## src/rtl/mem_access_ctrl.sv

```systemverilog
// ---------------------------------------------------------------------------
// mem_access_ctrl : RISC-V load/store front end for a 1024x32 one-cycle-latency
// block memory (sign/zero extension, SB/SH read-modify-write, fault detection).
// Revision 1.0
// ---------------------------------------------------------------------------
`default_nettype none

module mem_access_ctrl #(
  parameter int ADDR_WIDTH = 10
) (
  input  logic                  clk,
  input  logic                  rst_n,
  input  logic                  req_valid,
  output logic                  req_ready,
  input  logic                  req_write,
  input  logic [2:0]            req_funct3,
  input  logic [31:0]           req_addr,
  input  logic [31:0]           req_wdata,
  output logic                  done,
  output logic                  fault,
  output logic [31:0]           load_data,
  output logic                  mem_enabled,
  output logic [ADDR_WIDTH-1:0] address,
  output logic                  write_enable,
  output logic [31:0]           write_data,
  input  logic [31:0]           read_data
);

  typedef enum logic [1:0] {
    S_IDLE = 2'd0,
    S_RD   = 2'd1,
    S_CAP  = 2'd2,
    S_WR   = 2'd3
  } state_t;

  localparam logic [2:0] C_F3_B  = 3'b000;
  localparam logic [2:0] C_F3_H  = 3'b001;
  localparam logic [2:0] C_F3_W  = 3'b010;
  localparam logic [2:0] C_F3_BU = 3'b100;
  localparam logic [2:0] C_F3_HU = 3'b101;

  state_t                state_q, state_d;
  logic                  done_q, done_d;
  logic                  fault_q, fault_d;
  logic [31:0]           load_data_q, load_data_d;
  logic                  mem_en_q, mem_en_d;
  logic [ADDR_WIDTH-1:0] address_q, address_d;
  logic                  we_q, we_d;
  logic [31:0]           wdata_q, wdata_d;
  logic                  write_q, write_d;
  logic [2:0]            funct3_q, funct3_d;
  logic [1:0]            lane_q, lane_d;
  logic [15:0]           st_data_q, st_data_d;

  logic                  req_illegal;
  logic                  req_misaligned;
  logic [7:0]            rd_byte;
  logic [15:0]           rd_half;
  logic [31:0]           load_ext;
  logic [31:0]           merged;

  // Address bits above the memory's word index alias onto the same words.
  logic                  unused_addr_hi;
  assign unused_addr_hi = ^req_addr[31:ADDR_WIDTH+2];

  always_comb begin
    req_illegal    = req_write ? (req_funct3 > C_F3_W)
                               : ((req_funct3[1:0] == 2'b11) || (req_funct3 == 3'b110));
    req_misaligned = ((req_funct3[1:0] == 2'b01) && req_addr[0]) ||
                     ((req_funct3[1:0] == 2'b10) && (req_addr[1:0] != 2'b00));
  end

  always_comb begin
    rd_byte = read_data[7:0];
    case (lane_q)
      2'd1:    rd_byte = read_data[15:8];
      2'd2:    rd_byte = read_data[23:16];
      2'd3:    rd_byte = read_data[31:24];
      default: rd_byte = read_data[7:0];
    endcase
    rd_half = lane_q[1] ? read_data[31:16] : read_data[15:0];

    case (funct3_q)
      C_F3_B:  load_ext = {{24{rd_byte[7]}}, rd_byte};
      C_F3_H:  load_ext = {{16{rd_half[15]}}, rd_half};
      C_F3_BU: load_ext = {24'h000000, rd_byte};
      C_F3_HU: load_ext = {16'h0000, rd_half};
      default: load_ext = read_data;
    endcase

    // Store lane merge for the write half of SB/SH.
    merged = read_data;
    if (funct3_q == C_F3_B) begin
      case (lane_q)
        2'd1:    merged[15:8]  = st_data_q[7:0];
        2'd2:    merged[23:16] = st_data_q[7:0];
        2'd3:    merged[31:24] = st_data_q[7:0];
        default: merged[7:0]   = st_data_q[7:0];
      endcase
    end else if (lane_q[1]) begin
      merged[31:16] = st_data_q;
    end else begin
      merged[15:0] = st_data_q;
    end
  end

  always_comb begin
    state_d     = state_q;
    done_d      = 1'b0;
    fault_d     = 1'b0;
    load_data_d = load_data_q;
    mem_en_d    = 1'b0;
    we_d        = 1'b0;
    address_d   = address_q;
    wdata_d     = wdata_q;
    write_d     = write_q;
    funct3_d    = funct3_q;
    lane_d      = lane_q;
    st_data_d   = st_data_q;

    case (state_q)
      S_IDLE: begin
        if (req_valid) begin
          if (req_illegal || req_misaligned) begin
            done_d  = 1'b1;
            fault_d = 1'b1;
          end else if (req_write && (req_funct3 == C_F3_W)) begin
            mem_en_d  = 1'b1;
            we_d      = 1'b1;
            address_d = req_addr[ADDR_WIDTH+1:2];
            wdata_d   = req_wdata;
            state_d   = S_WR;
          end else begin
            mem_en_d  = 1'b1;
            address_d = req_addr[ADDR_WIDTH+1:2];
            write_d   = req_write;
            funct3_d  = req_funct3;
            lane_d    = req_addr[1:0];
            st_data_d = req_wdata[15:0];
            state_d   = S_RD;
          end
        end
      end
      S_RD: begin
        state_d = S_CAP;
      end
      S_CAP: begin
        if (write_q) begin
          wdata_d  = merged;
          mem_en_d = 1'b1;
          we_d     = 1'b1;
          state_d  = S_WR;
        end else begin
          load_data_d = load_ext;
          done_d      = 1'b1;
          state_d     = S_IDLE;
        end
      end
      S_WR: begin
        done_d  = 1'b1;
        state_d = S_IDLE;
      end
      default: state_d = S_IDLE;
    endcase
  end

  always_ff @(posedge clk or negedge rst_n) begin
    if (!rst_n) begin
      state_q     <= S_IDLE;
      done_q      <= 1'b0;
      fault_q     <= 1'b0;
      load_data_q <= 32'h0;
      mem_en_q    <= 1'b0;
      we_q        <= 1'b0;
      address_q   <= '0;
      wdata_q     <= 32'h0;
      write_q     <= 1'b0;
      funct3_q    <= 3'b000;
      lane_q      <= 2'b00;
      st_data_q   <= 16'h0;
    end else begin
      state_q     <= state_d;
      done_q      <= done_d;
      fault_q     <= fault_d;
      load_data_q <= load_data_d;
      mem_en_q    <= mem_en_d;
      we_q        <= we_d;
      address_q   <= address_d;
      wdata_q     <= wdata_d;
      write_q     <= write_d;
      funct3_q    <= funct3_d;
      lane_q      <= lane_d;
      st_data_q   <= st_data_d;
    end
  end

  assign req_ready    = (state_q == S_IDLE);
  assign done         = done_q;
  assign fault        = fault_q;
  assign load_data    = load_data_q;
  assign mem_enabled  = mem_en_q;
  assign address      = address_q;
  assign write_enable = we_q;
  assign write_data   = wdata_q;

endmodule

`default_nettype wire

```

## config.mk

```make
export PLATFORM = asap7
export DESIGN_NAME = mem_access_ctrl
export DESIGN_NICKNAME = d
export VERILOG_FILES = /design/src/rtl/mem_access_ctrl.sv
export SDC_FILE = /design/constraint.sdc
export NUM_CORES = 1
export LEC_CHECK = 0
export BUFFER_PORTS_ARGS = -buffer_cell BUFx2_ASAP7_75t_R
export CAP_MARGIN = 20
export CORE_AREA = 1 1 14.6 14.8
export CORNER = BC
export DETAILED_ROUTE_END_ITERATION = 12
export DIE_AREA = 0 0 15.6 15.8
export HOLD_SLACK_MARGIN = 2.0
export MAX_ROUTING_LAYER = M5
export PLACE_DENSITY_LB_ADDON = 0.08
export SYNTH_ARGS = -nofsm -noshare
export SYNTH_HDL_FRONTEND = slang
export SYNTH_SLANG_ARGS = --single-unit
```

## constraint.sdc

```tcl
# times in ps, capacitances in fF
create_clock -name clk -period 330 [get_ports clk]
set_input_delay 49.5 -clock clk [delete_from_list [all_inputs] [get_ports clk]]
set_output_delay 49.5 -clock clk [all_outputs]
set_load 0.5 [all_outputs]
```

## asap7_excerpts/config.mk

```make
# Some lines of asap7/config.mk
# The design's config.mk overrides what is set with ?=.
export DONT_USE_CELLS          = *x1p*_ASAP7* *xp*_ASAP7*
export DONT_USE_CELLS          += SDF* ICG*
export PLACE_DENSITY ?= 0.60
export MIN_ROUTING_LAYER       ?= M2
export MIN_CLK_ROUTING_LAYER   ?= M4
export MAX_ROUTING_LAYER       ?= M7
```

## asap7_excerpts/tech.lef

```lef
# Some lines of asap7/lef/asap7_tech_1x_201209.lef
LAYER M2
  TYPE ROUTING ;
  DIRECTION HORIZONTAL ;
  WIDTH 0.018 ;
  PITCH 0.045 0.036 ;
END M2
LAYER M3
  TYPE ROUTING ;
  DIRECTION VERTICAL ;
  PITCH 0.036 ;
  WIDTH 0.018 ;
END M3
LAYER M4
  TYPE ROUTING ;
  DIRECTION HORIZONTAL ;
  PITCH 0.048 ;
  WIDTH 0.024 ;
END M4
LAYER M5
  TYPE ROUTING ;
  DIRECTION VERTICAL ;
  PITCH 0.048 ;
  WIDTH 0.024 ;
END M5
LAYER M6
  TYPE ROUTING ;
  DIRECTION HORIZONTAL ;
  PITCH 0.064 ;
  WIDTH 0.032 ;
END M6
LAYER M7
  TYPE ROUTING ;
  DIRECTION VERTICAL ;
  PITCH 0.064 ;
  WIDTH 0.032 ;
  TYPE ROUTING ;
  DIRECTION VERTICAL ;
END M7
# Some lines of asap7/lef/asap7sc7p5t_28_R_1x_220121a.lef
SITE asap7sc7p5t
  CLASS CORE ;
  SIZE 0.054 BY 0.270 ;
END asap7sc7p5t
```

## asap7_excerpts/setRC.tcl

```tcl
# Some lines of asap7/setRC.tcl
# kohm/um and fF/um, for estimates until the routed wires are extracted.
set_layer_rc -layer M2 -resistance 4.62311E-02 -capacitance 1.84542E-01
set_layer_rc -layer M3 -resistance 3.63251E-02 -capacitance 1.53955E-01
set_layer_rc -layer M4 -resistance 2.03083E-02 -capacitance 1.89434E-01
set_layer_rc -layer M5 -resistance 1.93005E-02 -capacitance 1.71593E-01
set_layer_rc -layer M6 -resistance 1.18619E-02 -capacitance 1.76146E-01
set_layer_rc -layer M7 -resistance 1.25311E-02 -capacitance 1.47030E-01
set_wire_rc -signal -resistance 3.23151E-02 -capacitance 1.73323E-01
set_wire_rc -clock -resistance 5.13971E-02 -capacitance 1.44549E-01
```

## asap7_excerpts/cells.lib

```liberty
/* Excerpt of the cell library that the flow read, with its values unchanged. It holds, for a
   selection of cell families, the type with the most instances after synthesis of run 1. It also
   covers part of the worst setup path after synthesis of run 1. Delay tables are given for some
   arcs of that path, cut to the rows and columns near its slews and loads. Further tables are
   examples, with their first few index points only. All files have the units and conditions of the
   first. Other cells, attributes and tables are omitted. */
/* asap7/lib/NLDM/asap7sc7p5t_AO_RVT_FF_nldm_211120.lib.gz */
library (asap7sc7p5t_AO_RVT_FF_nldm_211120) {
  delay_model : table_lookup;
  capacitive_load_unit (1,ff);
  leakage_power_unit : "1pW";
  time_unit : "1ps";
  voltage_unit : "1V";
  input_threshold_pct_fall : 50;
  input_threshold_pct_rise : 50;
  nom_temperature : 0;
  nom_voltage : 0.77;
  output_threshold_pct_fall : 50;
  output_threshold_pct_rise : 50;
  slew_lower_threshold_pct_fall : 10;
  slew_lower_threshold_pct_rise : 10;
  slew_upper_threshold_pct_fall : 90;
  slew_upper_threshold_pct_rise : 90;
  operating_conditions (PVT_0P77V_0C) {
    process : 1;
    temperature : 0;
    voltage : 0.77;
  }
  cell (AO21x1_ASAP7_75t_R) {
    area : 0.08748;
    leakage_power () {
      value : 82.0151;
    }
    pin (Y) {
      direction : output;
      function : "(A1 * A2) + (B)";
      max_capacitance : 46.08;
    }
    pin (A1) {
      direction : input;
      capacitance : 0.620008;
    }
    pin (A2) {
      direction : input;
      capacitance : 0.634173;
    }
    pin (B) {
      direction : input;
      capacitance : 0.634463;
    }
  }
}
/* asap7/lib/NLDM/asap7sc7p5t_INVBUF_RVT_FF_nldm_220122.lib.gz */
library (asap7sc7p5t_INVBUF_RVT_FF_nldm_211120) {
  lu_table_template (delay_template_7x7_x1) {
    variable_1 : input_net_transition;
    variable_2 : total_output_net_capacitance;
  }
  cell (BUFx6f_ASAP7_75t_R) {
    area : 0.1458;
    pin (Y) {
      direction : output;
      function : "A";
      max_capacitance : 184.32;
      timing () {
        related_pin : "A";
        timing_sense : positive_unate;
        timing_type : combinational;
        cell_fall (delay_template_7x7_x1) {
          index_1 ("5, 10");
          index_2 ("5.76, 11.52");
          values ( \
            "13.293, 16.0337", \
            "14.9841, 17.745" \
          );
        }
      }
    }
    pin (A) {
      direction : input;
      capacitance : 1.33316;
    }
  }
  cell (INVx1_ASAP7_75t_R) {
    area : 0.04374;
    leakage_power () {
      value : 32.6162;
    }
    pin (Y) {
      direction : output;
      function : "!A";
      max_capacitance : 46.08;
    }
    pin (A) {
      direction : input;
      capacitance : 0.683716;
    }
  }
}
/* asap7/lib/NLDM/asap7sc7p5t_OA_RVT_FF_nldm_211120.lib.gz */
library (asap7sc7p5t_OA_RVT_FF_nldm_211120) {
  lu_table_template (delay_template_7x7_x1) {
    variable_1 : input_net_transition;
    variable_2 : total_output_net_capacitance;
  }
  cell (OA211x2_ASAP7_75t_R) {
    area : 0.11664;
    pin (Y) {
      direction : output;
      function : "(A1 * B * C) + (A2 * B * C)";
      max_capacitance : 92.16;
      timing () {
        related_pin : "A1";
        timing_sense : positive_unate;
        timing_type : combinational;
        cell_fall (delay_template_7x7_x1) {
          index_1 ("10, 20");
          index_2 ("1.44, 2.88");
          values ( \
            "23.382, 26.1797", \
            "25.5373, 28.3181" \
          );
        }
      }
    }
    pin (A1) {
      direction : input;
      capacitance : 0.541166;
    }
    pin (A2) {
      direction : input;
      capacitance : 0.570419;
    }
    pin (B) {
      direction : input;
      capacitance : 0.437017;
    }
    pin (C) {
      direction : input;
      capacitance : 0.447261;
    }
  }
  cell (OA21x2_ASAP7_75t_R) {
    area : 0.10206;
    leakage_power () {
      value : 118.393;
    }
    pin (Y) {
      direction : output;
      function : "(A1 * B) + (A2 * B)";
      max_capacitance : 92.16;
    }
    pin (A1) {
      direction : input;
      capacitance : 0.618357;
    }
    pin (A2) {
      direction : input;
      capacitance : 0.64849;
    }
    pin (B) {
      direction : input;
      capacitance : 0.636321;
    }
  }
}
/* asap7/lib/NLDM/asap7sc7p5t_SIMPLE_RVT_FF_nldm_211120.lib.gz */
library (asap7sc7p5t_SIMPLE_RVT_FF_nldm_250407) {
  lu_table_template (delay_template_7x7) {
    variable_1 : input_net_transition;
    variable_2 : total_output_net_capacitance;
  }
  cell (NAND2x1_ASAP7_75t_R) {
    area : 0.08748;
    cell_leakage_power : 73.0228;
    leakage_power () {
      value : 73.0228;
    }
    pin (Y) {
      direction : output;
      function : "(!A) + (!B)";
      max_capacitance : 46.08;
    }
    pin (A) {
      direction : input;
      capacitance : 1.07898;
    }
    pin (B) {
      direction : input;
      capacitance : 1.08055;
    }
  }
  cell (OR3x2_ASAP7_75t_R) {
    area : 0.10206;
    pin (Y) {
      direction : output;
      function : "(A) + (B) + (C)";
      max_capacitance : 92.16;
      timing () {
        related_pin : "A";
        timing_sense : positive_unate;
        timing_type : combinational;
        cell_fall (delay_template_7x7) {
          index_1 ("10, 20, 40");
          index_2 ("2.88, 5.76");
          values ( \
            "26.8677, 31.597", \
            "29.7121, 34.4338", \
            "35.246, 39.9826" \
          );
        }
      }
    }
    pin (A) {
      direction : input;
      capacitance : 0.654571;
    }
    pin (B) {
      direction : input;
      capacitance : 0.613134;
    }
    pin (C) {
      direction : input;
      capacitance : 0.643408;
    }
  }
}
/* asap7/lib/NLDM/asap7sc7p5t_SEQ_RVT_FF_nldm_220123.lib */
library (asap7sc7p5t_SEQ_RVT_FF_nldm_220123) {
  lu_table_template (delay_template_7x7) {
    variable_1 : input_net_transition;
    variable_2 : total_output_net_capacitance;
  }
  power_lut_template (passive_power_template_7x1) {
    variable_1 : input_transition_time;
  }
  cell (DFFASRHQNx1_ASAP7_75t_R) {
    area : 0.37908;
    leakage_power () {
      value : 190.671;
    }
    pin (QN) {
      direction : output;
      function : "IQN";
      max_capacitance : 46.08;
      timing () {
        related_pin : "CLK";
        timing_sense : non_unate;
        timing_type : rising_edge;
        cell_fall (delay_template_7x7) {
          index_1 ("5, 10");
          index_2 ("2.88, 5.76");
          values ( \
            "46.7566, 56.3899", \
            "48.2945, 57.9249" \
          );
        }
      }
    }
    pin (CLK) {
      direction : input;
      capacitance : 0.503152;
      internal_power () {
        when : "(!D * !RESETN * !SETN * !QN)";
        rise_power (passive_power_template_7x1) {
          index_1 ("5, 10, 20");
          values ( \
            "0.3345, 0.32966, 0.324972" \
          );
        }
      }
    }
    pin (D) {
      direction : input;
      capacitance : 0.623429;
    }
    pin (RESETN) {
      direction : input;
      capacitance : 0.802909;
    }
    pin (SETN) {
      direction : input;
      capacitance : 1.16446;
    }
    ff (IQN,IQNN) {
      clear : "!SETN";
      clocked_on : "CLK";
      next_state : "!D";
      preset : "!RESETN";
    }
  }
}
```

Word-level counts from Yosys, hierarchy flattened
Cells that the tools add are included.
{ "totals": {"ff_bits": 102, "input_bits": 103, "out_inout_bits": 79, "word_cells": 84} }
{ "op_classes": {"order_cmp": 1, "eq_ne": 18, "n_mux": 34, "n_bitwise": 3, "n_reduce_logical": 16} }
{ "ops": {"columns": ["cell", "n"], "rows": [
  ["2-to-1 mux 32 bit", 5],
  ["case mux 32 bit (4 select lines)", 1],
  ["case mux 32 bit (2 select lines)", 1],
  ["2-to-1 mux 16 bit", 3],
  ["2-to-1 mux 8 bit", 4],
  ["case mux 8 bit (3 select lines)", 1],
  ["== test 2 bit (second input constant)", 6],
  ["2-to-1 mux 1 bit", 11],
  ["== test 3 bit (second input constant)", 3],
  ["2-to-1 mux 2 bit", 4],
  ["case mux 2 bit (4 select lines)", 1],
  ["== test 2 x 1 -> 1 bit (second input constant)", 3],
  ["!= test 2 bit (second input constant)", 3],
  ["AND reduction 5 bit", 1],
  ["case mux 1 bit (2 select lines)", 2],
  ["AND reduction 2 bit", 2],
  ["AND reduction 4 bit", 1],
  ["nonzero test 2 bit", 2],
  ["== test 3 x 1 -> 1 bit (second input constant)", 1],
  ["== test 3 x 2 -> 1 bit (second input constant)", 1],
  ["greater-than comparator 3 x 2 -> 1 bit (second input constant)", 1],
  ["logical AND 1 bit", 3],
  ["logical NOT 3 bit", 1],
  ["logical OR 1 bit", 3],
  ["6 further kinds", 8]
]} }

Longest topological paths before layout
Gate-level depths: netlist of run 1.
{ "logic_depth": {"word_depth": 7, "mapped_depth": 8, "ltp_nobuf": 6} }

Worst setup path before layout of run 1
No wires, ideal clock.
{ "synth_path": {"path_kind": "reg-to-reg", "startpoint": "register lane_q[0]", "endpoint": "register load_data_q[16] (netlist: load_data[16])", "setup_ps": 15.5, "t_arrival_ps": 186.3, "t_required_ps": 314.5, "path_slack_ps": 128.1, "stages_incl_launch_ff": 8, "n_path_buf": 3, "synth_period_minus_slack_ps": 201.9, "path_cell_list": "DFFASRHQNx1 > BUFx4f > OA211x2 > OR3x2 > AND3x1 > BUFx6f > BUFx12f > AOI22x1"} }
{ "synth_between": {"elab_chain_len": 3, "elab_cells_between_ends": 5, "classes_between": "eq/ne: 3; mux: 2"} }
{ "synth_lines": {"columns": ["item", "line_no", "text"], "rows": [
  ["start, declared", "52", "logic [1:0] lane_q, lane_d;"],
  ["start signal, assigned", "192", "lane_q <= lane_d;"],
  ["== test 2 bit / == test 2 x 1 -> 1 bit (equally long branches)", "75", "case (lane_q)"],
  ["case mux 8 bit (3 select lines) (*)", "75", null],
  ["case mux 32 bit (4 select lines) (*)", "83", "case (funct3_q)"],
  ["end signal, assigned", "185", "load_data_q <= load_data_d;"],
  ["end, declared", "45", "logic [31:0] load_data_q, load_data_d;"]
]} }
Mark *: on every way between the ends. The rest lies on a longest branch, timed or not.
A chain may end at the register's enable or synchronous reset.

Worst setup path in the final report of run 1
{ "layout_path": {"startpoint": "register state_q[0]", "endpoint": "register wdata_q[28] (netlist: write_data[28])"} }
{ "layout_between": {"elab_chain_len": 3, "elab_cells_between_ends": 9, "classes_between": "eq/ne: 5; mux: 1; reduce/logical: 3"} }
{ "layout_lines": {"columns": ["item", "line_no", "text"], "rows": [
  ["start, declared", "42", "state_t state_q, state_d;"],
  ["start signal, assigned", "182", "state_q <= state_d;"],
  ["== test 2 bit / logical NOT 2 bit (equally long branches)", "121", "case (state_q)"],
  ["!= test 2 bit (no line), or another cell as far along", null, null],
  ["AND reduction 5 bit (no line)", null, null],
  ["end signal, assigned", "189", "wdata_q <= wdata_d;"],
  ["end, declared", "49", "logic [31:0] wdata_q, wdata_d;"]
]} }
Several ways; a longest one is shown, not always the timed one.

The excerpt's cells in the synthesized netlist of run 1
{ "synth_cells_by_type": {"columns": ["lib_cell", "n", "area_um2"], "rows": [
  ["INVx1", 111, 4.855],
  ["DFFASRHQNx1", 102, 38.666],
  ["NAND2x1", 92, 8.048],
  ["AO21x1", 57, 4.986],
  ["OA21x2", 52, 5.307],
  ["OA211x2", 40, 4.666],
  ["BUFx6f", 2, 0.292],
  ["OR3x2", 1, 0.102],
  ["other types (23)", 255, 26.667],
  ["all cells", 712, 93.589]
]} }

Cell delays on the worst setup path before layout of run 1
No wires, ideal clock.
{ "synth_path_start": {"path_kind": "reg-to-reg", "launch_clock_arrival_ps": 0.0} }
{ "synth_path_arcs": {"columns": ["lib_cell", "pins", "edge_in_out", "input_transition_ps", "output_load_fF", "arc_delay_ps"], "rows": [
  ["DFFASRHQNx1", "CLK to QN", "rise to fall", 0.0, 3.72, 48.0],
  ["BUFx4f", "A to Y", "fall to fall", 30.8, 8.14, 23.9],
  ["OA211x2", "A1 to Y", "fall to fall", 14.1, 1.27, 23.9],
  ["OR3x2", "A to Y", "fall to fall", 10.8, 5.43, 31.3],
  ["AND3x1", "B to Y", "fall to fall", 20.2, 1.33, 16.9],
  ["BUFx6f", "A to Y", "fall to fall", 9.3, 9.22, 16.4],
  ["BUFx12f", "A to Y", "fall to fall", 11.2, 11.03, 15.8],
  ["AOI22x1", "B1 to Y", "fall to rise", 9.2, 0.62, 10.1]
]} }
{ "synth_path_end": {"t_arrival_ps": 186.3, "t_required_ps": 314.5, "path_slack_ps": 128.1} }

==> flow_summary_export.csv, run 1 <==
group,metric,value,unit
worst_setup_path,worstPathRequired,366,ps
global_route,grt_pass1_wl,3.59,mm
worst_setup_path,critical_path_class,"flip-flop to flip-flop",
pwr,pwr-share-comb,57.6,%
pwr,p_leak,56.0,nW
synthesis,ys_seq_area_share,41.3,%
sta,slew_violations,0,
worst_setup_path,cp_slowest_cell,"DFFASRHQNx1",
worst_setup_path,cp_num_cells,6,
pwr,ir_drop,0.00817,V
sta,finClkSkew,4.12,ps
synthesis,synth_area,93.6,um^2
worst_setup_path,worstPathCellList,"NAND3x1, OR5x1, OA21x2, INVx2, OA211x2, AOI21x1",
sta,rsz0062_at_grt,"false",
drt,drt-initial-drc-count,151,
worst_setup_path,startpoint_type,"flip-flop",
global_route,grt_max_degree,61,
drt,avgViaCountPerCell,7.04,
synthesis,post-synth-top-area-cell,"DFFASRHQNx1",
pwr,pwr-share-seq,33.8,%
sta,fmax,3520,MHz
die,rows,50,
worst_setup_path,end_kind,"flip-flop",
pwr,p_int,1.81,mW
clocking,h-tree-depth,3,
clocking,cts_resized,0,
run_status,status,"finished, final reports clean",
die,coreArea,183,um^2
sta,tightest_slew,169,ps
cells_and_area,stdcell_area,112,um^2
place,place.gp.congestion,0.652,
synthesis,ys_types,31,
worst_setup_path,slowest_delay,72,ps
clocking,root_buffer,"BUFx4",
worst_hold_path,whs_path_depth,2,
worst_setup_path,critPathBufInv,1,
cells_and_area,final_layout_size_suffix_gt1_share,35.9,%
die,floorplan.io_pins,182,
worst_setup_path,worstPathMaxFanout,33,
drt,detail-route-antenna-nets,0,
synthesis,synthCells,712,
die,die_w,15.6,um
synthesis,synthFlopType,"DFFASRHQNx1",
drt,wl,2.37,mm
clocking,path_clk_slew,22,ps
worst_setup_path,critical_path.top_delay_family,"compound AO/OA/AOI/OAI gates",
synthesis,async_flop_share,100,%
cells_and_area,n_antenna_cell,0,
cells_and_area,nets,1057,
clocking,clockBufferDepth,2,
drt,wl_per_cell,2.24,um
pwr,total_power,3.05,mW
synthesis,ys_top_cells_by_area,"DFFASRHQNx1 41%, NAND2x1 8.6%, OA21x2 5.7%",
synthesis,yosysTopAreaCellShare,41.3,%
pwr,p_switching,1.24,mW
clocking,cts_setup_buffers,0,
sta,slew_headroom,47.1,%
synthesis,ys_seq_elements,102,
clocking,cts_sinks,102,
clocking,cts_tree,"done",
place,placed_area,110,um^2
die,initial_core_util,51.1,%
global_route,grt-ovfl-total,0,
global_route,grtUsageTotal,15.2,%
cells_and_area,syn_to_final_growth,19.7,%
cells_and_area,fill_cells,1031,
pwr,swShare,40.6,%
sta,tns,0,ps
clocking,hold_buffers,0,
synthesis,yosysWarnings,1,
sta,hold_ws,9.65,ps
worst_setup_path,ff2ff_path_depth,6,
sta,setup_viol,0,
die,die_y,15.8,um
clocking,clock_latency,50,ps
sta,min_period,284,ps
drt,drc,0,
pwr,p_per_area,27300,mW/mm^2
sta,fin_crit_sh,86.2,%
worst_setup_path,cp.arrival,321,ps
sta,hold_viol,0,
place,hpwlAfterDp,1.85,mm
global_route,grt_pass1_vias,6793,
clocking,cts_made_buffers,9,
pwr,pwr-share-clk,8.6,%
place,portBuffers,161,
worst_hold_path,worst_hold_path_type,"input port to flip-flop",
synthesis,avgSynthCellArea,0.131,um^2
run,drv_cap,0,
drt,vias,7460,
die,dieArea,246,um^2
drt,firstDrtPassIters,7,
-- placed cells by master, fill, tap and decap left out --
master / instances
INVx2: 2
NAND2x1: 92
AOI21x1: 23
AND2x2: 29
OR2x2: 13
OAI21x1: 23
OA31x2: 10
BUFx6f: 3
OR4x1: 4
OR3x2: 1
AND4x1: 16
NOR2x1: 4
TIEHIx1: 102
BUFx2: 164
AOI22x1: 20
BUFx4: 9
INVx1: 111
BUFx3: 15
OA211x2: 40
AO31x2: 2
DFFASRHQNx1: 102
BUFx8: 2
AO22x1: 1
INVx5: 1
OR3x1: 47
INVx4: 1
OA21x2: 52
AO21x1: 57
AO221x1: 2
OR5x1: 2
NOR3x1: 1
NAND3x1: 1
AND3x1: 7
-- power groups by stage --
stage | Sequential [mW] | Combinational, mW | Clock [mW]
floorplan | 0.984 | 1.45 | 0
global placement | 1.04 | 1.73 | 0
detailed placement | 1.05 | 1.75 | 0
CTS | 1.03 | 1.76 | 0.265
global route | 1.05 | 1.84 | 0.278
finish | 1.03 | 1.76 | 0.263
-- logic make-up after synthesis --
| family | after synthesis | synth area share [%] |
|---|---|---|
| compound gates | 230 | 28.1 |
| simple gates | 217 | 20.8 |
| buf+inv | 162 | 9.69 |
| flops | 102 | 41.3 |
| other cells | 1 | 0.0467 |
-- synthesized netlist by cell type (4+ instances only) --
cell / number
OA211x2: 40
OR3x1: 47
BUFx2: 37
OR2x2: 13
INVx1: 111
AND4x1: 16
OA21x2: 52
NAND2x1: 92
OR4x1: 4
AND2x2: 29
AOI21x1: 23
OAI21x1: 23
AND3x1: 7
AOI22x1: 20
NOR2x1: 4
DFFASRHQNx1: 102
BUFx3: 7
AO21x1: 57
OA31x2: 10
-- path summary, 6_finish.rpt --
check / startpoint / endpoint / slack (ps)
max: state_q[0]$_DFFE_PN0P_ / write_data[28]$_DFFE_PN0P_ / 46
max in group asynchronous: rst_n / lane_q[1]$_DFFE_PN0P_ / 213
min in group asynchronous: rst_n / address[6]$_DFFE_PN0P_ / 22
min reg2reg: load_data[27]$_DFFE_PN0P_ / load_data[27]$_DFFE_PN0P_ / 38
min: req_addr[5] / address[3]$_DFFE_PN0P_ / 10
max reg2reg: state_q[0]$_DFFE_PN0P_ / write_data[28]$_DFFE_PN0P_ / 46
-- layer usage --
layer / track usage, % / vias up / wire length, um / share of wire, %
M7: - / - / 0 / 0
M6: - / 0 / 0 / 0
M5: 3.48 / 0 / 89 / 3.8
M4: 3.53 / 89 / 291 / 12
M3: 23.2 / 561 / 1130 / 48
M2: 26.9 / 4042 / 858 / 36
M1: - / 2768 / - / -
-- sequential cells by signal (all words and copies together), names as in the netlist --
register / cells
funct3_q: 3
state_q: 2
st_data_q: 16
write_q: 1
mem_enabled: 1
load_data: 32
write_enable: 1
lane_q: 2
done: 1
write_data: 32
address: 10
fault: 1
-- per-stage QoR --
| stage | setup WS (ps) | utilization (%) | instances |
|---|---|---|---|
| CTS | 48.5 | 61.2 | 1059 |
| detailed placement | 52.6 | 60.3 | 1043 |
| global route | 35.1 | 61.2 | 1059 |
| floorplan | 128 | - | 813 |
| global placement | 56.8 | 60.3 | 1043 |
| finish | 45.5 | 61.2 | 1059 |
-- final cells by class --
class / count / area (um^2) / area share [%]
well taps: 100 / 2.92 / 2.60
flip-flops and latches: 102 / 38.7 / 34.5
clock inverters: 2 / 0.190 / 0.169
repair buffers: 179 / 13.5 / 12.0
clock buffers: 14 / 1.49 / 1.33
inverters: 113 / 4.97 / 4.44
multi-input cells: 447 / 45.8 / 40.9
tie cells: 102 / 4.46 / 3.98
(Power assumes the default switching activity.)
==> inputs of run 2 (changes only) <==
--- a/config.mk
+++ b/config.mk
@@ -14,6 +14,7 @@
 export HOLD_SLACK_MARGIN = 2.0
 export MAX_ROUTING_LAYER = M5
 export PLACE_DENSITY_LB_ADDON = 0.08
+export RECOVER_POWER = 100
 export SYNTH_ARGS = -nofsm -noshare
 export SYNTH_HDL_FRONTEND = slang
 export SYNTH_SLANG_ARGS = --single-unit
==> run 2 against run 1 <==
Final area is 0.22% lower; global-route usage stayed put; flip-flop and latch count stayed put; worst hold slack worse by 0.51 ps; non-clock buffer count stayed put; total power hardly changed; critical path depth stayed put; combinational power hardly changed; sequential power hardly changed.
==> flow_summary_export.csv, run 2 (synthesized netlist as in run 1, its figures left out) <==
group,metric,value,unit
run_status,status,"finished, final reports clean",
drt,m2_length,865,um
clocking,cts_setup_buffers,0,
sta,rsz0062_at_grt,"false",
cells_and_area,fill_cells,1037,
die,coreArea,183,um^2
pwr,total_power,3.05,mW
worst_setup_path,worstPathCellList,"INVx1, NAND2x1, BUFx2, OR3x1, OA211x2, AO21x1",
pwr,p_switching,1.24,mW
pwr,p_leak,55.5,nW
sta,min_period,287,ps
worst_setup_path,end_kind,"flip-flop",
drt,wl_m3,1.14,mm
cells_and_area,final_layout_size_suffix_gt1_share,35.9,%
drt,wl_per_cell,2.25,um
clocking,root_buffer,"BUFx4",
cells_and_area,multi_input_area,45.8,um^2
clocking,path_clk_slew,23,ps
drt,firstDrtPassIters,5,
drt,vias,7497,
drt,drt-initial-drc-count,170,
die,floorplan.io_pins,182,
sta,finClkSkew,4.49,ps
drt,dr_wl_m4,290,um
sta,fin_crit_sh,87.0,%
clocking,cts_resized,0,
cells_and_area,final_core_util,61.1,%
cells_and_area,seqCellArea,38.7,um^2
place,hpwlAfterDp,1.85,mm
pwr,pwr-share-comb,57.6,%
worst_setup_path,startpoint_type,"flip-flop",
pwr,ir_drop,0.00806,V
cells_and_area,syn_to_final_growth,19.4,%
global_route,grt_pass1_vias,6793,
place,pre_cts_slack,52.6,ps
place,place.gp.congestion,0.652,
worst_setup_path,critical_path_class,"flip-flop to flip-flop",
die,die_y,15.8,um
sta,hold_viol,0,
cells_and_area,n_antenna_cell,0,
sta,tightest_slew,197,ps
pwr,p_int,1.81,mW
sta,fmax,3480,MHz
drt,avgViaCountPerCell,7.08,
worst_setup_path,cp_slowest_cell,"BUFx2",
worst_setup_path,worstPathRequired,376,ps
clocking,h-tree-depth,3,
place,dp.cells,1043,
cells_and_area,stdcell_count,1059,
place,portBuffers,161,
global_route,grtUsageTotal,15.2,%
sta,slew_headroom,38.5,%
cells_and_area,layout_common_cells,"173 x BUFx2, 111 x INVx1, 102 x DFFASRHQNx1, 102 x TIEHIx1, 92 x NAND2x1",
pwr,pwr-share-clk,8.7,%
run,drv_cap,0,
cells_and_area,final_common_cell,"BUFx2",
sta,tns,0,ps
die,rows,50,
clocking,cts_sinks,102,
worst_setup_path,critPathBufInv,2,
sta,hold_ws,9.13,ps
cells_and_area,stdcell_area,112,um^2
die,initial_core_util,51.1,%
worst_hold_path,worst_hold_path_type,"input port to flip-flop",
clocking,hold_buffers,0,
worst_setup_path,critical_path.top_delay_family,"buffers and inverters",
sta,fin_ws,42.9,ps
clocking,cts_made_buffers,9,
global_route,grt_pass1_wl,3.59,mm
place,placed_area,110,um^2
die,die_w,15.6,um
drt,wl,2.38,mm
global_route,grt-ovfl-total,0,
pwr,pwr-share-seq,33.8,%
clocking,clock_latency,50,ps
sta,setup_viol,0,
clocking,clockBufferDepth,2,
global_route,grt_max_degree,61,
drt,drc,0,
sta,slew_violations,0,
pwr,swShare,40.6,%
worst_setup_path,cp.arrival,333,ps
clocking,cts_tree,"done",
worst_setup_path,worstPathMaxFanout,60,
worst_setup_path,slowest_delay,68,ps
drt,detail-route-antenna-nets,0,
pwr,p_per_area,27300,mW/mm^2
die,dieArea,246,um^2
cells_and_area,nets,1057,
-- run 2: power groups by stage --
stage / Sequential, mW / Clock (mW) / Combinational, mW
finish: 1.03 / 0.264 / 1.76
global route: 1.05 / 0.278 / 1.84
CTS: 1.03 / 0.265 / 1.76
detailed placement: 1.05 / 0 / 1.75
global placement: 1.04 / 0 / 1.73
floorplan: 0.984 / 0 / 1.45
-- run 2: worst paths after layout --
check                                           from                          to  slack, ps  depth (start not counted)
setup / recovery              state_q[1]$_DFFE_PN0P_  write_data[16]$_DFFE_PN0P_         43                          6
hold / removal                          req_addr[10]      address[8]$_DFFE_PN0P_          9                          2
setup reg to reg              state_q[1]$_DFFE_PN0P_  write_data[16]$_DFFE_PN0P_         43                          6
hold reg to reg            load_data[27]$_DFFE_PN0P_   load_data[27]$_DFFE_PN0P_         38                          1
max in group asynchronous                      rst_n       lane_q[1]$_DFFE_PN0P_        188                          2
min in group asynchronous                      rst_n      address[6]$_DFFE_PN0P_         18                          1
-- run 2: layout make-up --
class	instances	area share, %
clock buffers	14	1.33
clock inverters	2	0.170
inverters	113	4.45
multi-input cells	447	41.0
flip-flops and latches	102	34.6
well taps	100	2.61
tie cells	102	3.99
repair buffers	179	11.8
-- run 2: routing by layer --
metal	GRT usage (%)	share of wire (%)
M7	-	0
M6	-	0
M5	3.48	3.5
M4	3.53	12
M3	23.2	48
M2	26.9	36
==> inputs of run 3 (changes only) <==
--- a/config.mk
+++ b/config.mk
@@ -5,7 +5,7 @@
 export SDC_FILE = /design/constraint.sdc
 export NUM_CORES = 1
 export LEC_CHECK = 0
-export BUFFER_PORTS_ARGS = -buffer_cell BUFx2_ASAP7_75t_R
+export BUFFER_PORTS_ARGS = -buffer_cell BUFx3_ASAP7_75t_R
 export CAP_MARGIN = 20
 export CORE_AREA = 1 1 14.6 14.8
 export CORNER = BC
==> run 3 against run 2 <==
Clock power increased by 2%; count of clock-buffer cells in the layout decreased by 3; register-to-register slack got worse by 11 ps; combinational power about the same; total power increased by 0.48%.
==> flow_summary_export.csv, run 3 (synthesized netlist as in run 1, its figures left out) <==
group,metric,value,unit
run_status,status,"finished, final reports clean",
global_route,grt_pass1_vias,6883,
drt,wl_per_cell,2.23,um
cells_and_area,syn_to_final_growth,20.5,%
worst_hold_path,holdCritStartpoint,"req_addr[7]",
global_route,grt_max_degree,77,
die,floorplan.io_pins,182,
worst_setup_path,r2r_start,"state_q[1]$_DFFE_PN0P_",
die,die_w,15.6,um
sta,finClkSkew,4.36,ps
worst_hold_path,whs_path_depth,2,
clocking,root_buffer,"BUFx4",
worst_setup_path,ff2ff_path_depth,6,
pwr,p_int,1.82,mW
drt,firstDrtPassIters,4,
clocking,cts_sinks,102,
cells_and_area,final_layout_size_suffix_gt1_share,35.6,%
die,initial_core_util,51.1,%
clocking,path_clk_slew,25,ps
die,coreArea,183,um^2
worst_setup_path,end_kind,"flip-flop",
global_route,grtUsageTotal,14.9,%
drt,drc,0,
sta,fin_crit_sh,90.2,%
pwr,pwr-share-seq,32.8,%
clocking,cts_made_buffers,9,
place,hpwlAfterDp,1.81,mm
pwr,p_per_area,27200,mW/mm^2
sta,setup_viol,0,
sta,rsz0062_at_grt,"false",
die,die_y,15.8,um
cells_and_area,nets,1056,
place,place.gp.congestion,0.641,
pwr,p_leak,57.2,nW
cells_and_area,layout_common_cells,"111 x INVx1, 102 x DFFASRHQNx1, 102 x TIEHIx1",
worst_setup_path,cp.arrival,343,ps
worst_setup_path,worstPathRequired,375,ps
sta,hold_viol,0,
sta,fmax,3360,MHz
die,rows,50,
drt,avgViaCountPerCell,7.15,
clocking,clockBufferDepth,2,
place,dp.cells,1041,
sta,slew_headroom,17.7,%
pwr,swShare,40.7,%
pwr,pwr-share-comb,58.4,%
worst_setup_path,worstPathMaxFanout,60,
clocking,h-tree-depth,3,
clocking,clock_latency,50,ps
clocking,cts_tree,"done",
run,drv_cap,0,
drt,vias,7557,
place,portBuffers,161,
pwr,ir_drop,0.00626,V
global_route,grt_pass1_wl,3.57,mm
pwr,p_switching,1.25,mW
cells_and_area,stdcell_area,113,um^2
sta,slew_violations,0,
drt,drt-initial-drc-count,220,
global_route,grt-ovfl-total,0,
cells_and_area,stdcell_count,1057,
place,placed_area,112,um^2
cells_and_area,n_antenna_cell,0,
worst_hold_path,worst_hold_path_type,"input port to flip-flop",
worst_setup_path,critical_path_class,"flip-flop to flip-flop",
sta,tightest_slew,263,ps
sta,tns,0,ps
drt,wl,2.36,mm
worst_setup_path,startpoint_type,"flip-flop",
pwr,pwr-share-clk,8.8,%
sta,min_period,298,ps
cells_and_area,final_common_cell,"INVx1",
worst_setup_path,crit_start,"state_q[1]$_DFFE_PN0P_",
die,dieArea,246,um^2
drt,detail-route-antenna-nets,0,
## run 3: what timing repair did
action | in CTS | in global routing
hold endpoints to repair | 4 | 0
gates resized for setup | 0 | 0
setup buffers | 0 | 0
hold buffers | 1 | 0
## run 3: path summary, 6_finish.rpt
check	slack, ps	to
min in group asynchronous	17	address[6]$_DFFE_PN0P_
max reg2reg	32	write_data[20]$_DFFE_PN0P_
max in group asynchronous	163	st_data_q[13]$_DFFE_PN0P_
min reg2reg	39	load_data[21]$_DFFE_PN0P_
min	7	address[5]$_DFFE_PN0P_
max	32	write_data[20]$_DFFE_PN0P_
## run 3: metrics by stage
stage	util (%)	power, mW	hold slack, ps	setup slack (ps)
after floorplan	-	2.43	32.6	128
after global placement	61.4	2.85	38.2	56.3
after detailed placement	61.4	2.87	38.6	52.3
after CTS	62.4	3.13	7.03	47.2
after global routing	61.6	3.17	5.10	28.8
final	61.6	3.07	7.39	32.2
## run 3: worst max-delay path, cell delays in order, from the launching register on
cell	delay, ps
DFFASRHQNx1	52
INVx1	39
NAND2x1	13
BUFx2	53
OR3x1	45
OA211x2	28
AO21x1	15
## run 3: power by group through the flow
stage / combinational [mW] / sequential [mW] / clock, mW
final: 1.79 / 1.01 / 0.269
after CTS: 1.86 / 1.00 / 0.271
after floorplan: 1.45 / 0.984 / 0
after global routing: 1.87 / 1.02 / 0.283
after global placement: 1.83 / 1.02 / 0
after detailed placement: 1.85 / 1.02 / 0
## run 3: layout make-up
class	count	area, um^2
clock buffers	11	1.33
inverters	113	4.97
flip-flops and latches	102	38.7
well taps	100	2.92
repair buffers	178	14.3
clock inverters	4	0.350
tie cells	102	4.46
fillers	1068	70.2
multi-input cells	447	45.8
## run 3: per-layer routing
metal / GRT usage [%] / routed length, um / vias to the layer above
M1: - / - / 2765
M7: - / 0 / -
M4: 3.77 / 298 / 99
M2: 26.7 / 852 / 4097
M6: - / 0 / 0
M3: 22.0 / 1090 / 596
M5: 3.98 / 109 / 0
